File: config.mk
export PLATFORM = asap7
export DESIGN_NAME = intc_ctrl
export DESIGN_NICKNAME = d
export VERILOG_FILES = /design/src/rtl/intc_ctrl.sv
export SDC_FILE = /design/constraint.sdc
export NUM_CORES = 1
export LEC_CHECK = 0
export BUFFER_PORTS_ARGS = -buffer_cell BUFx2_ASAP7_75t_R
export CORE_ASPECT_RATIO = 0.7
export CORE_UTILIZATION = 51
export CORNER = WC
export CTS_CLUSTER_DIAMETER = 30
export DETAILED_ROUTE_END_ITERATION = 12
export PLACE_DENSITY = 0.85
export SYNTH_ARGS = -nofsm -noshare
export SYNTH_HDL_FRONTEND = slang
export SYNTH_SLANG_ARGS = --single-unit
File: constraint.sdc
# times in ps, capacitances in fF
create_clock -name clk -period 450 [get_ports clk]
set_input_delay 22.5 -clock clk [delete_from_list [all_inputs] [get_ports clk]]
set_output_delay 22.5 -clock clk [all_outputs]
set_load 1 [all_outputs]
File: src/rtl/intc_ctrl.sv
// Six-source interrupt controller: per-source mask and edge/level mode,
// lowest-index-wins selection, and a request/ack/EOI handshake with the CPU.
module intc_ctrl #(
  parameter int unsigned      NSRC     = 6,
  parameter logic [NSRC-1:0]  MASK_RST = '0,
  parameter logic [NSRC-1:0]  MODE_RST = '0
) (
  input  logic            clk,
  input  logic            reset,
  input  logic            we,
  input  logic [2:0]      addr,
  input  logic [31:0]     wd,
  output logic [31:0]     rd,
  input  logic [NSRC-1:0] src,
  input  logic            ack,
  output logic            irq
);

  typedef enum logic [1:0] {
    IDLE    = 2'd0,
    REQ     = 2'd1,
    SERVICE = 2'd2
  } state_t;

  state_t          state, stateNext;
  logic [2:0]      id, idNext;
  logic [NSRC-1:0] maskReg, modeReg, edgePend, srcQ;
  logic [NSRC-1:0] pend, eligible, idOh, edgeSet, edgeClr, edgeNext, modeNext;
  logic [2:0]      topId;
  logic            found, eligId;
  logic            wrMask, wrPend, wrMode, wrEoi;
  logic            unusedWdBits;

  // Only the low NSRC bits of a write carry register content.
  assign unusedWdBits = ^wd[31:NSRC];

  assign wrMask = we && (addr == 3'd0);
  assign wrPend = we && (addr == 3'd1);
  assign wrMode = we && (addr == 3'd2);
  assign wrEoi  = we && (addr == 3'd4);

  assign pend     = (modeReg & edgePend) | (~modeReg & src);
  assign eligible = pend & maskReg;
  assign modeNext = wrMode ? wd[NSRC-1:0] : modeReg;
  assign edgeSet  = modeReg & src & ~srcQ;
  assign edgeClr  = (wrPend ? wd[NSRC-1:0] : '0) |
                    ((state == REQ && ack) ? idOh : '0);
  // Set beats clear; a source switched to level drops its stored edge bit.
  assign edgeNext = ((edgePend & ~edgeClr) | edgeSet) & modeNext;

  always_comb begin
    idOh   = '0;
    topId  = '0;
    found  = 1'b0;
    for (int unsigned i = 0; i < NSRC; i++) begin
      idOh[i] = (id == 3'(i));
      if (eligible[i] && !found) begin
        topId = 3'(i);
        found = 1'b1;
      end
    end
    eligId = |(eligible & idOh);
  end

  always_comb begin
    stateNext = state;
    idNext    = id;
    case (state)
      IDLE: begin
        if (found) begin
          stateNext = REQ;
          idNext    = topId;
        end
      end
      REQ: begin
        if (ack)          stateNext = SERVICE;
        else if (!eligId) stateNext = IDLE;
      end
      SERVICE: begin
        if (wrEoi) stateNext = IDLE;
      end
      default: stateNext = IDLE;
    endcase
  end

  always_ff @(posedge clk or negedge reset) begin
    if (!reset) begin
      state    <= IDLE;
      id       <= '0;
      irq      <= 1'b0;
      maskReg  <= MASK_RST;
      modeReg  <= MODE_RST;
      edgePend <= '0;
      srcQ     <= '0;
    end else begin
      state    <= stateNext;
      id       <= idNext;
      irq      <= (stateNext == REQ);
      if (wrMask) maskReg <= wd[NSRC-1:0];
      modeReg  <= modeNext;
      edgePend <= edgeNext;
      srcQ     <= src;
    end
  end

  always_comb begin
    rd = '0;
    case (addr)
      3'd0:    rd = {{(32-NSRC){1'b0}}, maskReg};
      3'd1:    rd = {{(32-NSRC){1'b0}}, pend};
      3'd2:    rd = {{(32-NSRC){1'b0}}, modeReg};
      3'd3:    rd = {26'b0, state, 1'b0, id};
      default: rd = '0;
    endcase
  end

endmodule

; Yosys cells after proc, flatten, opt, wreduce, memory -nomap -nowiden
; Cells that the tools add are included.
[word_totals]
register_bits = 30
inputBits = 45
output_inout_bits = 33
elab_cells = 73
[op_classes]
eq_ne = 12
mux = 20
bitwise_logic = 14
reduce_logical = 20
[op_table]
columns = cell, n
row1 = $and 6x6->6, 8
row2 = $pmux 6 s4, 1
row3 = $mux 6, 3
row4 = $not 6->6, 3
row5 = $or 6x6->6, 3
row6 = $eq 3x2->1 const B, 4
row7 = $logic_and 1x1->1, 10
row8 = $mux 2, 5
row9 = $eq 3x3->1 const B, 3
row10 = $mux 3, 3
row11 = $mux 1, 7
row12 = $eq 3x1->1 const B, 2
row13 = $logic_not 3->1, 2
row14 = $pmux 2 s3, 1
row15 = $reduce_or 6->1, 1
row16 = $logic_not 1->1, 5
row17 = $eq 2x1->1 const B, 2
row18 = $eq 2x2->1 const B, 1
row19 = $logic_not 2->1, 1
row20 = $reduce_and 2->1, 1

; Logic depth before layout (Yosys ltp)
; Gate-level depths: netlist of the first run.
[depth]
ltp_word = 23
depth_mapped = 8
ltp_nobuf = 6

; Worst setup path after synthesis of the first run
; No wires, ideal clock.
[synth_path]
kind = register to register
startpoint = register, netlist name irq
endpoint = register edgePend[4]
setup_ps = 10.6
arrival_time_ps = 378.3
required_ps = 439.4
setup_slack_ps = 61.1
path_stages_with_launch = 8
n_path_buf = 1
period_less_slack_ps = 388.9
path_cell_list = DFFASRHQNx1 INVx3 AND3x1 AND4x1 AOI211x1 AO21x1 OA211x2 BUFx6f
[synth_lines]
columns = element, line
row1 = "end signal, assigned", 101  ; edgePend <= edgeNext;
row2 = "end, declared", 27  ; logic [NSRC-1:0] maskReg, modeReg, edgePend, srcQ;

; Worst setup path after layout of the first run
[layout_path]
startpoint = register modeReg[0]
endpoint = output rd[0]
[layout_via]
elab_chain_len = 4
elab_cells_between_ends = 5
classes_between = 1 x mux / 4 x bitwise
[layout_rtl]
columns = element, line
row1 = "start, declared", 27
row2 = "start signal, assigned", 100  ; modeReg <= modeNext;
row3 = $not 6->6, 42  ; assign pend = (modeReg & edgePend) | (~modeReg & src);
row4 = $and 6x6->6, 42
row5 = $or 6x6->6, 42
row6 = $pmux 6 s4 *, 108  ; case (addr)
row7 = "end, declared", 13  ; output logic [31:0] rd,
; Mark *: on every way between the ends. The rest lies on a longest branch, timed or not.

==> results of run 1 <==
cell type report:
cell class                      count  area [um^2]
Sequential cell                    29         11.0
Timing Repair Buffer               52         3.79
Inverter                           24         1.14
Multi-Input combinational cell    123         12.8
Fill cell                         305         18.6
Clock buffer                        8        0.583
Tap cell                           44         1.28
Tie cell                           55         2.41
metrics by stage:
step | power [mW] | instance area, um^2 | util | hold WS (ps) | setup slack, ps
after CTS | 0.190 | 32.5 | 0.629 | 0.514 | 30.2
after floorplan | 0.144 | 29.8 | - | -5.75 | 61.1
final | 0.191 | 33.0 | 0.639 | 4.77 | 30.9
after detailed placement | 0.155 | 30.5 | 0.591 | 34.5 | 59.9
after global placement | 0.154 | 30.5 | 0.591 | 34.6 | 58.2
after global routing | 0.199 | 33.0 | 0.639 | 0.160 | 14.8
worst max-delay path, cell delays in order (launching register included):
cell,delay [ps]
DFFASRHQNx1,101
INVx1,37
NOR2x1,34
OR3x1,51
OA211x2,58
INVx1,14
BUFx2,27
metal layers:
metal / vias to the layer above / part of all wire / track usage
M7: - / 0 / 0
M6: 0 / 0 / 0
M2: 1149 / 0.37 / 0.188
M5: 0 / 0.041 / 0.0282
M3: 180 / 0.44 / 0.144
M1: 802 / - / -
M4: 36 / 0.15 / 0.0386
sequential cells by signal (all words and copies together) (netlist names):
name and flops:
edgePend 6, id 3, maskReg 6, state 1
irq 1, srcQ 6, modeReg 6
cell families (layout without fill, tap and decap cells):
kind of cell | Yosys count | after routing
flip-flops | 29 | 29
AND/OR/NAND/NOR | 69 | 69
AO/OA/AOI/OAI | 54 | 54
buffers and inverters | 55 | 84
other | 2 | 55
timing repair:
action / 4_1_cts / 5_1_grt
hold buffers: 19 / 7
endpoints found under the hold margin: 47 / 11
setup endpoints to repair: 0 / 0
power by group:
group	switching (mW)	internal [mW]	leakage (nW)
Combinational	0.0397	0.0391	225
Sequential	0.0158	0.0629	65.8
Clock	0.0196	0.0138	7.54
Total	0.0751	0.116	298
worst paths after layout:
kind                            cells past startpoint                endpoint  slack, ps                  from
worst max-delay path                                6                   rd[0]         31  modeReg[0]$_DFF_PN0_
worst min-delay path                                3  maskReg[1]$_DFFE_PN0P_          5                 wd[1]
worst max register to register                      6           irq$_DFF_PN0_         52  modeReg[4]$_DFF_PN0_
worst min register to register                      2   edgePend[5]$_DFF_PN0_        114     srcQ[5]$_DFF_PN0_
max in group asynchronous                           3    modeReg[3]$_DFF_PN0_        373                 reset
min in group asynchronous                           3      state[1]$_DFF_PN0_         22                 reset
layout by cell type, fill, tap and decap left out, types with 5 or more instances in the layout:
cell type | Yosys | routed
OA21x2 | 7 | 7
AND3x1 | 6 | 6
OAI21x1 | 6 | 6
AO21x2 | 5 | 5
NOR2x1 | 13 | 13
TIEHIx1 | 1 | 29
OR3x1 | 13 | 13
INVx1 | 21 | 21
AND2x2 | 14 | 14
AO21x1 | 14 | 14
DFFASRHQNx1 | 29 | 29
BUFx2 | 29 | 60
TIELOx1 | 1 | 26
AND4x1 | 5 | 5
==> key figures, run 1 <==
Clocking
  • Clock-pin slew on the worst setup and hold paths: 43 ps
  • Clock tree from TritonCTS: built
  • Buffer cell driving the clock tree root: BUFx2
  • Depth of the CTS H-tree: 2
  • Total setup buffers inserted after CTS: 0
  • Worst skew pair latency: 74 ps
  • Number of buffers created by CTS: 5
  • Buffers from clock root to sink, at most: 2
  • Gates resized, CTS repair: 0
  • Clk sink count: 29

Logic synthesis
  • Number of standard cells after synthesis: 209
  • Cells taking the most area after synthesis: DFFASRHQNx1 40%, BUFx2 7.7%, AND2x2 4.5%, AO21x1 4.5%, NOR2x1 4.1%
  • Netlist area before placement: 27.4 um^2
  • Compound-cell area share of the yosys netlist: 0.233
  • Adder and majority cell fraction of the synthesized area: 0
  • Sequential fraction of the synthesis area: 0.401
  • Post-Synthesis Mean Instance Area: 0.131 um^2
  • Top cells by instance count after synthesis: 29 x BUFx2, 29 x DFFASRHQNx1, 21 x INVx1, 14 x AND2x2, 14 x AO21x1
  • Register bit count reported by yosys: 29
  • Async S/R FF share, synth: 1.00
  • Proportion of netlist area held by the largest area contributor: 0.401
  • Dominant combinational cell family by area after synthesis: simple AND/OR/NAND/NOR gates
  • Warning count from the yosys run: 1
  • Synthesized-area fraction occupied by and/or/nand/nor cells: 0.234
  • Count of unique library cells instantiated by Yosys: 34
  • Xor-xnor portion of the synthesized cell area: 0
  • Leading area contributor after synthesis: DFFASRHQNx1
  • Main flop type after synthesis: DFFASRHQNx1

Detailed routing
  • DRC violation count after routing: 0
  • Routed wire length on M3: 247 um
  • Routed length per instance: 1.68 um
  • Via Count: 2167
  • Wire length on M4: 83 um
  • Wire length on M2: 208 um
  • Average via count per standard cell: 6.47
  • Count of antenna-violating nets left after detailed routing: 0
  • Total wire length: 564 um
  • Drt initial violations: 21
  • First-pass DRT Iterations: 3

Worst setup path
  • CP startpoint kind: flop
  • Data arrival, critical path: 397 ps
  • Category of the critical setup timing path: reg2out
  • Worst Path Required: 428 ps
  • Largest fanout on the critical path: 4
  • Worst Setup End Kind: output port

Status
  • Run status: finished, final reports clean

Cells and area
  • Area growth, synth to finish: 20.3%
  • Ratio of cells with drive above 1 in the final layout: 0.375
  • Antenna diode instance count: 0
  • Number of cells in the finished layout apart from fillers: 335
  • Layout Nets: 335

STA
  • Period utilisation layout: 0.931
  • Worst Skew: 7.02 ps
  • Post-route minimum period: 419 ps
  • Total setup violations reported at the end of the flow: 0
  • Remaining max-slew budget at the tightest pin: 0.367
  • Sum Neg Setup Slack: 0 ps
  • Final-report hold violation count: 0
  • Final slew viol count: 0
  • FMAX: 2390 MHz
  • Least-Margin Pin Slew: 203 ps
  • Unrepaired setup endpoints after global routing: no

Placed design
  • Half-perimeter wire length after detailed placement: 414 um
  • Routability-driven placement congestion ratio: 0.550
  • Count of input and output buffers: 25
  • Inst Count DP: 301

Floorplanning
  • Die boundary width: 10.8 um
  • Y dimension of the die: 8.14 um
  • Area inside the core boundary: 51.6 um^2
  • Initial Utilization: 0.531
  • Count of standard-cell rows: 22
  • Total Die Area: 87.6 um^2
  • IO Count: 78

Global route
  • Wire length of the first global-routing pass: 882 um
  • Total routing resource utilization after global routing: 0.0804
  • Maximum number of pins on one net before global-route repair: 30
  • Via count of the first global-routing pass: 1939
  • GRT Residual Overflow: 0

Power
  • Largest vdd supply drop: 2.38 mV
  • Static Leak: 298 nW
  • PD cells: 5800 nW/um^2

Hold path
  • HP Class: in2reg

Run
  • Number of maximum-capacitance constraint violations: 0
(Power assumes the default switching activity.)
==> inputs of run 2 (changes only) <==
--- a/config.mk
+++ b/config.mk
@@ -7,11 +7,12 @@
 export LEC_CHECK = 0
 export BUFFER_PORTS_ARGS = -buffer_cell BUFx2_ASAP7_75t_R
 export CORE_ASPECT_RATIO = 0.7
-export CORE_UTILIZATION = 51
+export CORE_UTILIZATION = 52
 export CORNER = WC
+export CTS_BUF_LIST = BUFx4_ASAP7_75t_R
 export CTS_CLUSTER_DIAMETER = 30
 export DETAILED_ROUTE_END_ITERATION = 12
-export PLACE_DENSITY = 0.85
+export PLACE_DENSITY = 0.86
 export SYNTH_ARGS = -nofsm -noshare
 export SYNTH_HDL_FRONTEND = slang
 export SYNTH_SLANG_ARGS = --single-unit
==> constraint.sdc (replaced) <==
# times in ps, capacitances in fF
create_clock -name clk -period 450 [get_ports clk]
set_input_delay 22.5 -clock clk [delete_from_list [all_inputs] [get_ports clk]]
set_output_delay 22.5 -clock clk [all_outputs]
set_load 2 [all_outputs]
==> key figures, run 2 (synthesis gave the netlist of run 1 again) <==
Detailed routing
  • Total wire length: 561 um (was 564 um)
  • First-pass DRT Iterations: 2 (was 3)
  • DRC violation count after routing: 0 (unchanged)
  • Drt initial violations: 56 (was 21)
  • Count of antenna-violating nets left after detailed routing: 0 (unchanged)
  • Routed length per instance: 1.68 um (about the same)
  • Average via count per standard cell: 6.37 (was 6.47)
  • Via Count: 2120 (was 2167)

Worst setup path
  • Worst Setup End Kind: output port (unchanged)
  • Highest-delay cell along the critical path: DFFASRHQNx1 (unchanged)
  • Worst Path Required: 428 ps (about the same)
  • Slack of the worst reg-to-reg path: 55 ps (was 52 ps)
  • Category of the critical setup timing path: reg2out (unchanged)
  • Largest fanout on the critical path: 4 (unchanged)
  • Data arrival, critical path: 398 ps (was 397 ps)
  • Critical path's largest stage delay: 99 ps (was 101 ps)
  • Cell family with the largest share of critical-path delay: flip-flops (unchanged)
  • CP cell instances: INVx1 > NOR2x1 > OR3x1 > OA211x2 > INVx1 > BUFx2 (unchanged)
  • CP startpoint kind: flop (unchanged)
  • Cell seen most often among critical-path stages: INVx1 (unchanged)
  • Buffers plus inverters on the worst setup path: 3 (unchanged)

Clocking
  • Worst skew pair latency: 78 ps (was 74 ps)
  • CTS hold repair buffers: 20 (was 19)
  • Gates resized, CTS repair: 0 (unchanged)
  • Clock tree from TritonCTS: built (unchanged)
  • Clk sink count: 29 (unchanged)
  • Depth of the CTS H-tree: 2 (unchanged)
  • Buffer cell driving the clock tree root: BUFx4 (was BUFx2)
  • Clock-pin slew on the worst setup and hold paths: 32 ps (was 43 ps)
  • Total setup buffers inserted after CTS: 0 (unchanged)
  • Number of buffers created by CTS: 5 (unchanged)
  • Buffers from clock root to sink, at most: 2 (unchanged)

Floorplanning
  • IO Count: 78 (unchanged)
  • Die boundary width: 10.7 um (was 10.8 um)
  • Area inside the core boundary: 51.3 um^2 (was 51.6 um^2)
  • Count of standard-cell rows: 22 (unchanged)
  • Initial Utilization: 0.535 (was 0.531)
  • Y dimension of the die: 8.08 um (was 8.14 um)
  • Total Die Area: 86.3 um^2 (was 87.6 um^2)

Power
  • Static Leak: 299 nW (was 298 nW)
  • PD cells: 6060 nW/um^2 (was 5800 nW/um^2)
  • Largest vdd supply drop: 2.60 mV (was 2.38 mV)

Global route
  • Wire length of the first global-routing pass: 898 um (was 882 um)
  • Total routing resource utilization after global routing: 0.0822 (was 0.0804)
  • Maximum number of pins on one net before global-route repair: 30 (unchanged)
  • GRT Residual Overflow: 0 (unchanged)
  • Via count of the first global-routing pass: 1941 (was 1939)

Cells and area
  • Number of cells in the finished layout apart from fillers: 333 (was 335)
  • Commonest cells after routing, fill and taps aside: 50 x BUFx2, 29 x DFFASRHQNx1, 29 x TIEHIx1, 26 x TIELOx1, 21 x INVx1 (was 60 x BUFx2, 29 x DFFASRHQNx1, 29 x TIEHIx1, 26 x TIELOx1, 21 x INVx1)
  • Ratio of cells with drive above 1 in the final layout: 0.370 (was 0.375)
  • Filler cells: 292 (was 305)
  • Most common cell after layout, fill and taps aside: BUFx2 (unchanged)
  • Layout Nets: 333 (was 335)
  • Final cell area excluding filler cells: 33.0 um^2 (about the same)
  • Area growth, synth to finish: 20.1% (was 20.3%)
  • Antenna diode instance count: 0 (unchanged)

STA
  • Post-route minimum period: 421 ps (was 419 ps)
  • Total setup violations reported at the end of the flow: 0 (unchanged)
  • Period utilisation layout: 0.936 (was 0.931)
  • Final slew viol count: 0 (unchanged)
  • Final-report hold violation count: 0 (unchanged)
  • FMAX: 2380 MHz (was 2390 MHz)
  • Unrepaired setup endpoints after global routing: no (unchanged)
  • Least-Margin Pin Slew: 199 ps (was 203 ps)
  • Worst Skew: 6.18 ps (was 7.02 ps)
  • Remaining max-slew budget at the tightest pin: 0.378 (was 0.367)
  • Final Worst Setup Slack: 29.0 ps (was 30.9 ps)
  • Sum Neg Setup Slack: 0 ps (unchanged)

Placed design
  • Count of input and output buffers: 25 (unchanged)
  • Inst Count DP: 302 (was 301)
  • Setup slack after placement: 56.7 ps (was 59.9 ps)
  • Half-perimeter wire length after detailed placement: 417 um (was 414 um)
  • Routability-driven placement congestion ratio: 0.533 (was 0.550)
  • Cell area after placement: 30.6 um^2 (was 30.5 um^2)

Run
  • Number of maximum-capacitance constraint violations: 0 (unchanged)

Hold path
  • HP Class: in2async (was in2reg)

Status
  • Run status: finished, final reports clean (unchanged)
==> run 2: power breakdown <==
group,leakage [nW],total (mW),switching [mW],internal [mW]
clock network,10.4,0.0388,0.0218,0.0170
logic,223,0.0830,0.0432,0.0395
registers,65.8,0.0781,0.0149,0.0631
==> run 2: worst paths after layout <==
check | from | to | cells past startpoint
setup / recovery | modeReg[0]$_DFF_PN0_ | rd[0] | 6
hold / removal | reset | maskReg[0]$_DFFE_PN0P_ | 2
setup reg to reg | modeReg[2]$_DFF_PN0_ | irq$_DFF_PN0_ | 6
hold reg to reg | edgePend[1]$_DFF_PN0_ | edgePend[1]$_DFF_PN0_ | 2
max in group asynchronous | reset | maskReg[3]$_DFFE_PN0P_ | 2
min in group clk | src[4] | srcQ[4]$_DFF_PN0_ | 3
==> run 2: worst reg2reg max path, stage by stage (launching register included) <==
cell and delay (ps):
DFFASRHQNx1 116, NAND2x1 33, AO21x2 38, OA31x2 48, AND4x1 56, NOR2x1 33
OR4x1 64
==> run 2: layer usage <==
metal | vias up | wire, um | share of wire | global-route usage
M2 | 1101 | 202 | 0.36 | 0.203
M4 | 39 | 82 | 0.15 | 0.0364
M7 | - | 0 | 0 | 0
M3 | 182 | 249 | 0.44 | 0.143
M5 | 0 | 25 | 0.045 | 0.0249
M6 | 0 | 0 | 0 | 0
M1 | 798 | - | - | -
==> run 2: final cells by class <==
class	instances	area, um^2	share of cell area
inverters	24	1.14	0.0345
tie cells	55	2.41	0.0730
flip-flops and latches	29	11.0	0.333
clock buffers	5	0.510	0.0155
repair buffers	50	3.65	0.111
multi-input cells	123	12.8	0.389
clock inverters	3	0.175	0.00531
well taps	44	1.28	0.0389
==> run 2: stage by stage <==
stage,hold WS (ps),power [mW],util
detailed placement,34.6,0.159,0.596
floorplan,-5.75,0.147,-
global route,2.09,0.207,0.642
global placement,34.2,0.157,0.596
finish,1.13,0.200,0.642
CTS,1.85,0.199,0.638
==> inputs of run 3 (changes only) <==
--- a/config.mk
+++ b/config.mk
@@ -5,9 +5,10 @@
 export SDC_FILE = /design/constraint.sdc
 export NUM_CORES = 1
 export LEC_CHECK = 0
+export ABC_AREA = 1
 export BUFFER_PORTS_ARGS = -buffer_cell BUFx2_ASAP7_75t_R
 export CORE_ASPECT_RATIO = 0.7
-export CORE_UTILIZATION = 52
+export CORE_UTILIZATION = 53
 export CORNER = WC
 export CTS_BUF_LIST = BUFx4_ASAP7_75t_R
 export CTS_CLUSTER_DIAMETER = 30
==> key figures, run 3 <==
Status
  • Run status: finished, final reports clean (unchanged)

Worst setup path
  • Worst Path Required: 428 ps (about the same)
  • Worst reg2reg path startpoint: modeReg[2]$_DFF_PN0_ (unchanged)
  • Launching element of the worst setup path: modeReg[2]$_DFF_PN0_ (was modeReg[0]$_DFF_PN0_)
  • Critical path's largest stage delay: 109 ps (was 99 ps)
  • Reg2reg end: id[1]$_DFFE_PN0P_ (was irq$_DFF_PN0_)
  • Data arrival, critical path: 380 ps (was 398 ps)
  • Cell family with the largest share of critical-path delay: flip-flops (unchanged)
  • CP cell instances: NOR2x1 > AO21x1 > AO22x1 > OR3x1 > BUFx2 (was INVx1 > NOR2x1 > OR3x1 > OA211x2 > INVx1 > BUFx2)
  • Highest-delay cell along the critical path: DFFASRHQNx1 (unchanged)
  • Category of the critical setup timing path: reg2out (unchanged)
  • Largest fanout on the critical path: 4 (unchanged)
  • Worst Setup End Kind: output port (unchanged)
  • Number of cells on the worst reg-to-reg path: 6 (unchanged)
  • Destination of the critical timing path: rd[2] (was rd[0])
  • CP startpoint kind: flop (unchanged)
  • Buffers plus inverters on the worst setup path: 1 (was 3)
  • Number of stages on the worst setup path: 5 (was 6)
  • Slack of the worst reg-to-reg path: 92 ps (was 55 ps)

Global route
  • GRT Residual Overflow: 0 (unchanged)
  • Maximum number of pins on one net before global-route repair: 30 (unchanged)
  • Via count of the first global-routing pass: 2037 (was 1941)
  • Wire length of the first global-routing pass: 910 um (was 898 um)
  • Total routing resource utilization after global routing: 0.0795 (was 0.0822)

Placed design
  • Routability-driven placement congestion ratio: 0.533 (about the same)
  • Count of input and output buffers: 25 (unchanged)
  • Cell area after placement: 32.9 um^2 (was 30.6 um^2)
  • Half-perimeter wire length after detailed placement: 434 um (was 417 um)

Logic synthesis
  • Sequential fraction of the synthesis area: 0.370 (was 0.401)
  • Count of unique library cells instantiated by Yosys: 30 (was 34)
  • Cells taking the most area after synthesis: DFFASRHQNx1 37%, OAI21x1 6.7%, BUFx2 6.6%, INVx1 6.5%, NOR2x1 6.5% (was DFFASRHQNx1 40%, BUFx2 7.7%, AND2x2 4.5%, AO21x1 4.5%, NOR2x1 4.1%)
  • Post-Synthesis Mean Instance Area: 0.124 um^2 (was 0.131 um^2)
  • Register bit count reported by yosys: 29 (unchanged)
  • Proportion of netlist area held by the largest area contributor: 0.370 (was 0.401)
  • Async S/R FF share, synth: 1.00 (unchanged)
  • Warning count from the yosys run: 1 (unchanged)
  • Number of standard cells after synthesis: 239 (was 209)
  • Top cells by instance count after synthesis: 44 x INVx1, 29 x DFFASRHQNx1, 27 x BUFx2, 22 x NOR2x1, 17 x OAI21x1 (was 29 x BUFx2, 29 x DFFASRHQNx1, 21 x INVx1, 14 x AND2x2, 14 x AO21x1)
  • Leading area contributor after synthesis: DFFASRHQNx1 (unchanged)
  • Netlist area before placement: 29.7 um^2 (was 27.4 um^2)
  • Main flop type after synthesis: DFFASRHQNx1 (unchanged)
  • Cell with the most instances after synthesis: INVx1

Detailed routing
  • Drt initial violations: 31 (was 56)
  • Routed length per instance: 1.56 um (was 1.68 um)
  • Total wire length: 561 um (unchanged)
  • Via Count: 2186 (was 2120)
  • First-pass DRT Iterations: 5 (was 2)
  • Count of antenna-violating nets left after detailed routing: 0 (unchanged)
  • DRC violation count after routing: 0 (unchanged)
  • Average via count per standard cell: 6.09 (was 6.37)

STA
  • Period utilisation layout: 0.894 (was 0.936)
  • Post-route minimum period: 402 ps (was 421 ps)
  • Final-report hold violation count: 0 (unchanged)
  • Total setup violations reported at the end of the flow: 0 (unchanged)
  • Least-Margin Pin Slew: 200 ps (was 199 ps)
  • Remaining max-slew budget at the tightest pin: 0.375 (was 0.378)
  • Final slew viol count: 0 (unchanged)
  • Sum Neg Setup Slack: 0 ps (unchanged)
  • FMAX: 2490 MHz (was 2380 MHz)
  • Unrepaired setup endpoints after global routing: no (unchanged)
  • Worst Skew: 3.58 ps (was 6.18 ps)

Floorplanning
  • Die boundary width: 10.9 um (was 10.7 um)
  • Total Die Area: 90.4 um^2 (was 86.3 um^2)
  • Count of standard-cell rows: 22 (unchanged)
  • Y dimension of the die: 8.26 um (was 8.08 um)
  • IO Count: 78 (unchanged)
  • Area inside the core boundary: 52.9 um^2 (was 51.3 um^2)
  • Initial Utilization: 0.561 (was 0.535)

Cells and area
  • Layout Nets: 360 (was 333)
  • Commonest cells after routing, fill and taps aside: 45 x BUFx2, 44 x INVx1, 29 x DFFASRHQNx1, 29 x TIEHIx1, 26 x TIELOx1 (was 50 x BUFx2, 29 x DFFASRHQNx1, 29 x TIEHIx1, 26 x TIELOx1, 21 x INVx1)
  • Filler cells: 320 (was 292)
  • Area growth, synth to finish: 18.0% (was 20.1%)
  • Most common cell after layout, fill and taps aside: BUFx2 (unchanged)
  • Antenna diode instance count: 0 (unchanged)
  • Final cell area excluding filler cells: 35.0 um^2 (was 33.0 um^2)
  • Ratio of cells with drive above 1 in the final layout: 0.279 (was 0.370)

Run
  • Number of maximum-capacitance constraint violations: 0 (unchanged)

Clocking
  • Buffer cell driving the clock tree root: BUFx4 (unchanged)
  • Depth of the CTS H-tree: 2 (unchanged)
  • Total setup buffers inserted after CTS: 0 (unchanged)
  • CTS hold repair buffers: 20 (unchanged)
  • Worst skew pair latency: 77 ps (was 78 ps)
  • Buffers from clock root to sink, at most: 2 (unchanged)
  • Clock-pin slew on the worst setup and hold paths: 28 ps (was 32 ps)
  • Clk sink count: 29 (unchanged)
  • Number of buffers created by CTS: 5 (unchanged)
  • Gates resized, CTS repair: 0 (unchanged)
  • Clock tree from TritonCTS: built (unchanged)

Power
  • Largest vdd supply drop: 2.22 mV (was 2.60 mV)
  • PD cells: 5560 nW/um^2 (was 6060 nW/um^2)
  • Static Leak: 321 nW (was 299 nW)

Hold path
  • HP Class: in2async (unchanged)
[run 3: worst register-to-register path, delay by kind of cell, from the launching register on]
kind | cells | stage delay, ps
compound gates | 2 | 65
flops | 1 | 116
simple gates | 4 | 149
[run 3: metal layers]
metal | vias to the layer above | global-route usage | routed length, um
M1 | 833 | - | -
M2 | 1161 | 0.175 | 204
M3 | 153 | 0.155 | 264
M4 | 39 | 0.0300 | 67
M5 | 0 | 0.0281 | 25
M6 | 0 | 0 | 0
M7 | - | 0 | 0
[run 3: where the power goes]
| part | switching (mW) | total [mW] | internal [mW] |
|---|---|---|---|
| Clock | 0.0194 | 0.0386 | 0.0192 |
| Sequential | 0.0124 | 0.0737 | 0.0612 |
| Combinational | 0.0487 | 0.0824 | 0.0334 |
| Total | 0.0806 | 0.195 | 0.114 |
[run 3: kinds of logic after synthesis]
group | count (synthesis) | synth area share
buffers and inverters | 75 | 0.145
AND/OR/NAND/NOR | 74 | 0.259
AO/OA/AOI/OAI | 59 | 0.222
flip-flops | 29 | 0.370
other | 2 | 0.00295
[run 3: worst min path at each step]
stage	startpoint	end	slack (ps)	cells past startpoint
2_1_floorplan	reset	edgePend[0]$_DFF_PN0_	-6	0
3_3_place_gp	src[0]	srcQ[0]$_DFF_PN0_	36	1
3_5_place_dp	src[0]	srcQ[0]$_DFF_PN0_	36	1
4_1_cts	src[3]	srcQ[3]$_DFF_PN0_	3	3
5_1_grt	src[3]	srcQ[3]$_DFF_PN0_	2	3
6_report	reset	maskReg[0]$_DFFE_PN0P_	3	2
[run 3: cell type report]
type	count	area (um^2)	share of cell area
multi-input combinational	133	14.3	0.408
sequential	29	11.0	0.314
timing repair buffer	45	3.28	0.0936
tie	55	2.41	0.0687
inverter	46	2.11	0.0603
tap	44	1.28	0.0366
clock buffer	6	0.612	0.0175
clock inverter	1	0.0583	0.00166
[run 3: stage by stage]
stage           util  hold slack, ps  setup slack, ps  cells  power, mW
2_1_floorplan      -           -5.75              111    292      0.143
3_3_place_gp   0.622            35.5             92.2    332      0.153
3_5_place_dp   0.622            35.7             89.0    332      0.154
4_1_cts        0.662            2.74             46.0    359      0.195
5_1_grt        0.662            1.77             34.8    359      0.202
6_report       0.662            2.50             47.7    359      0.195
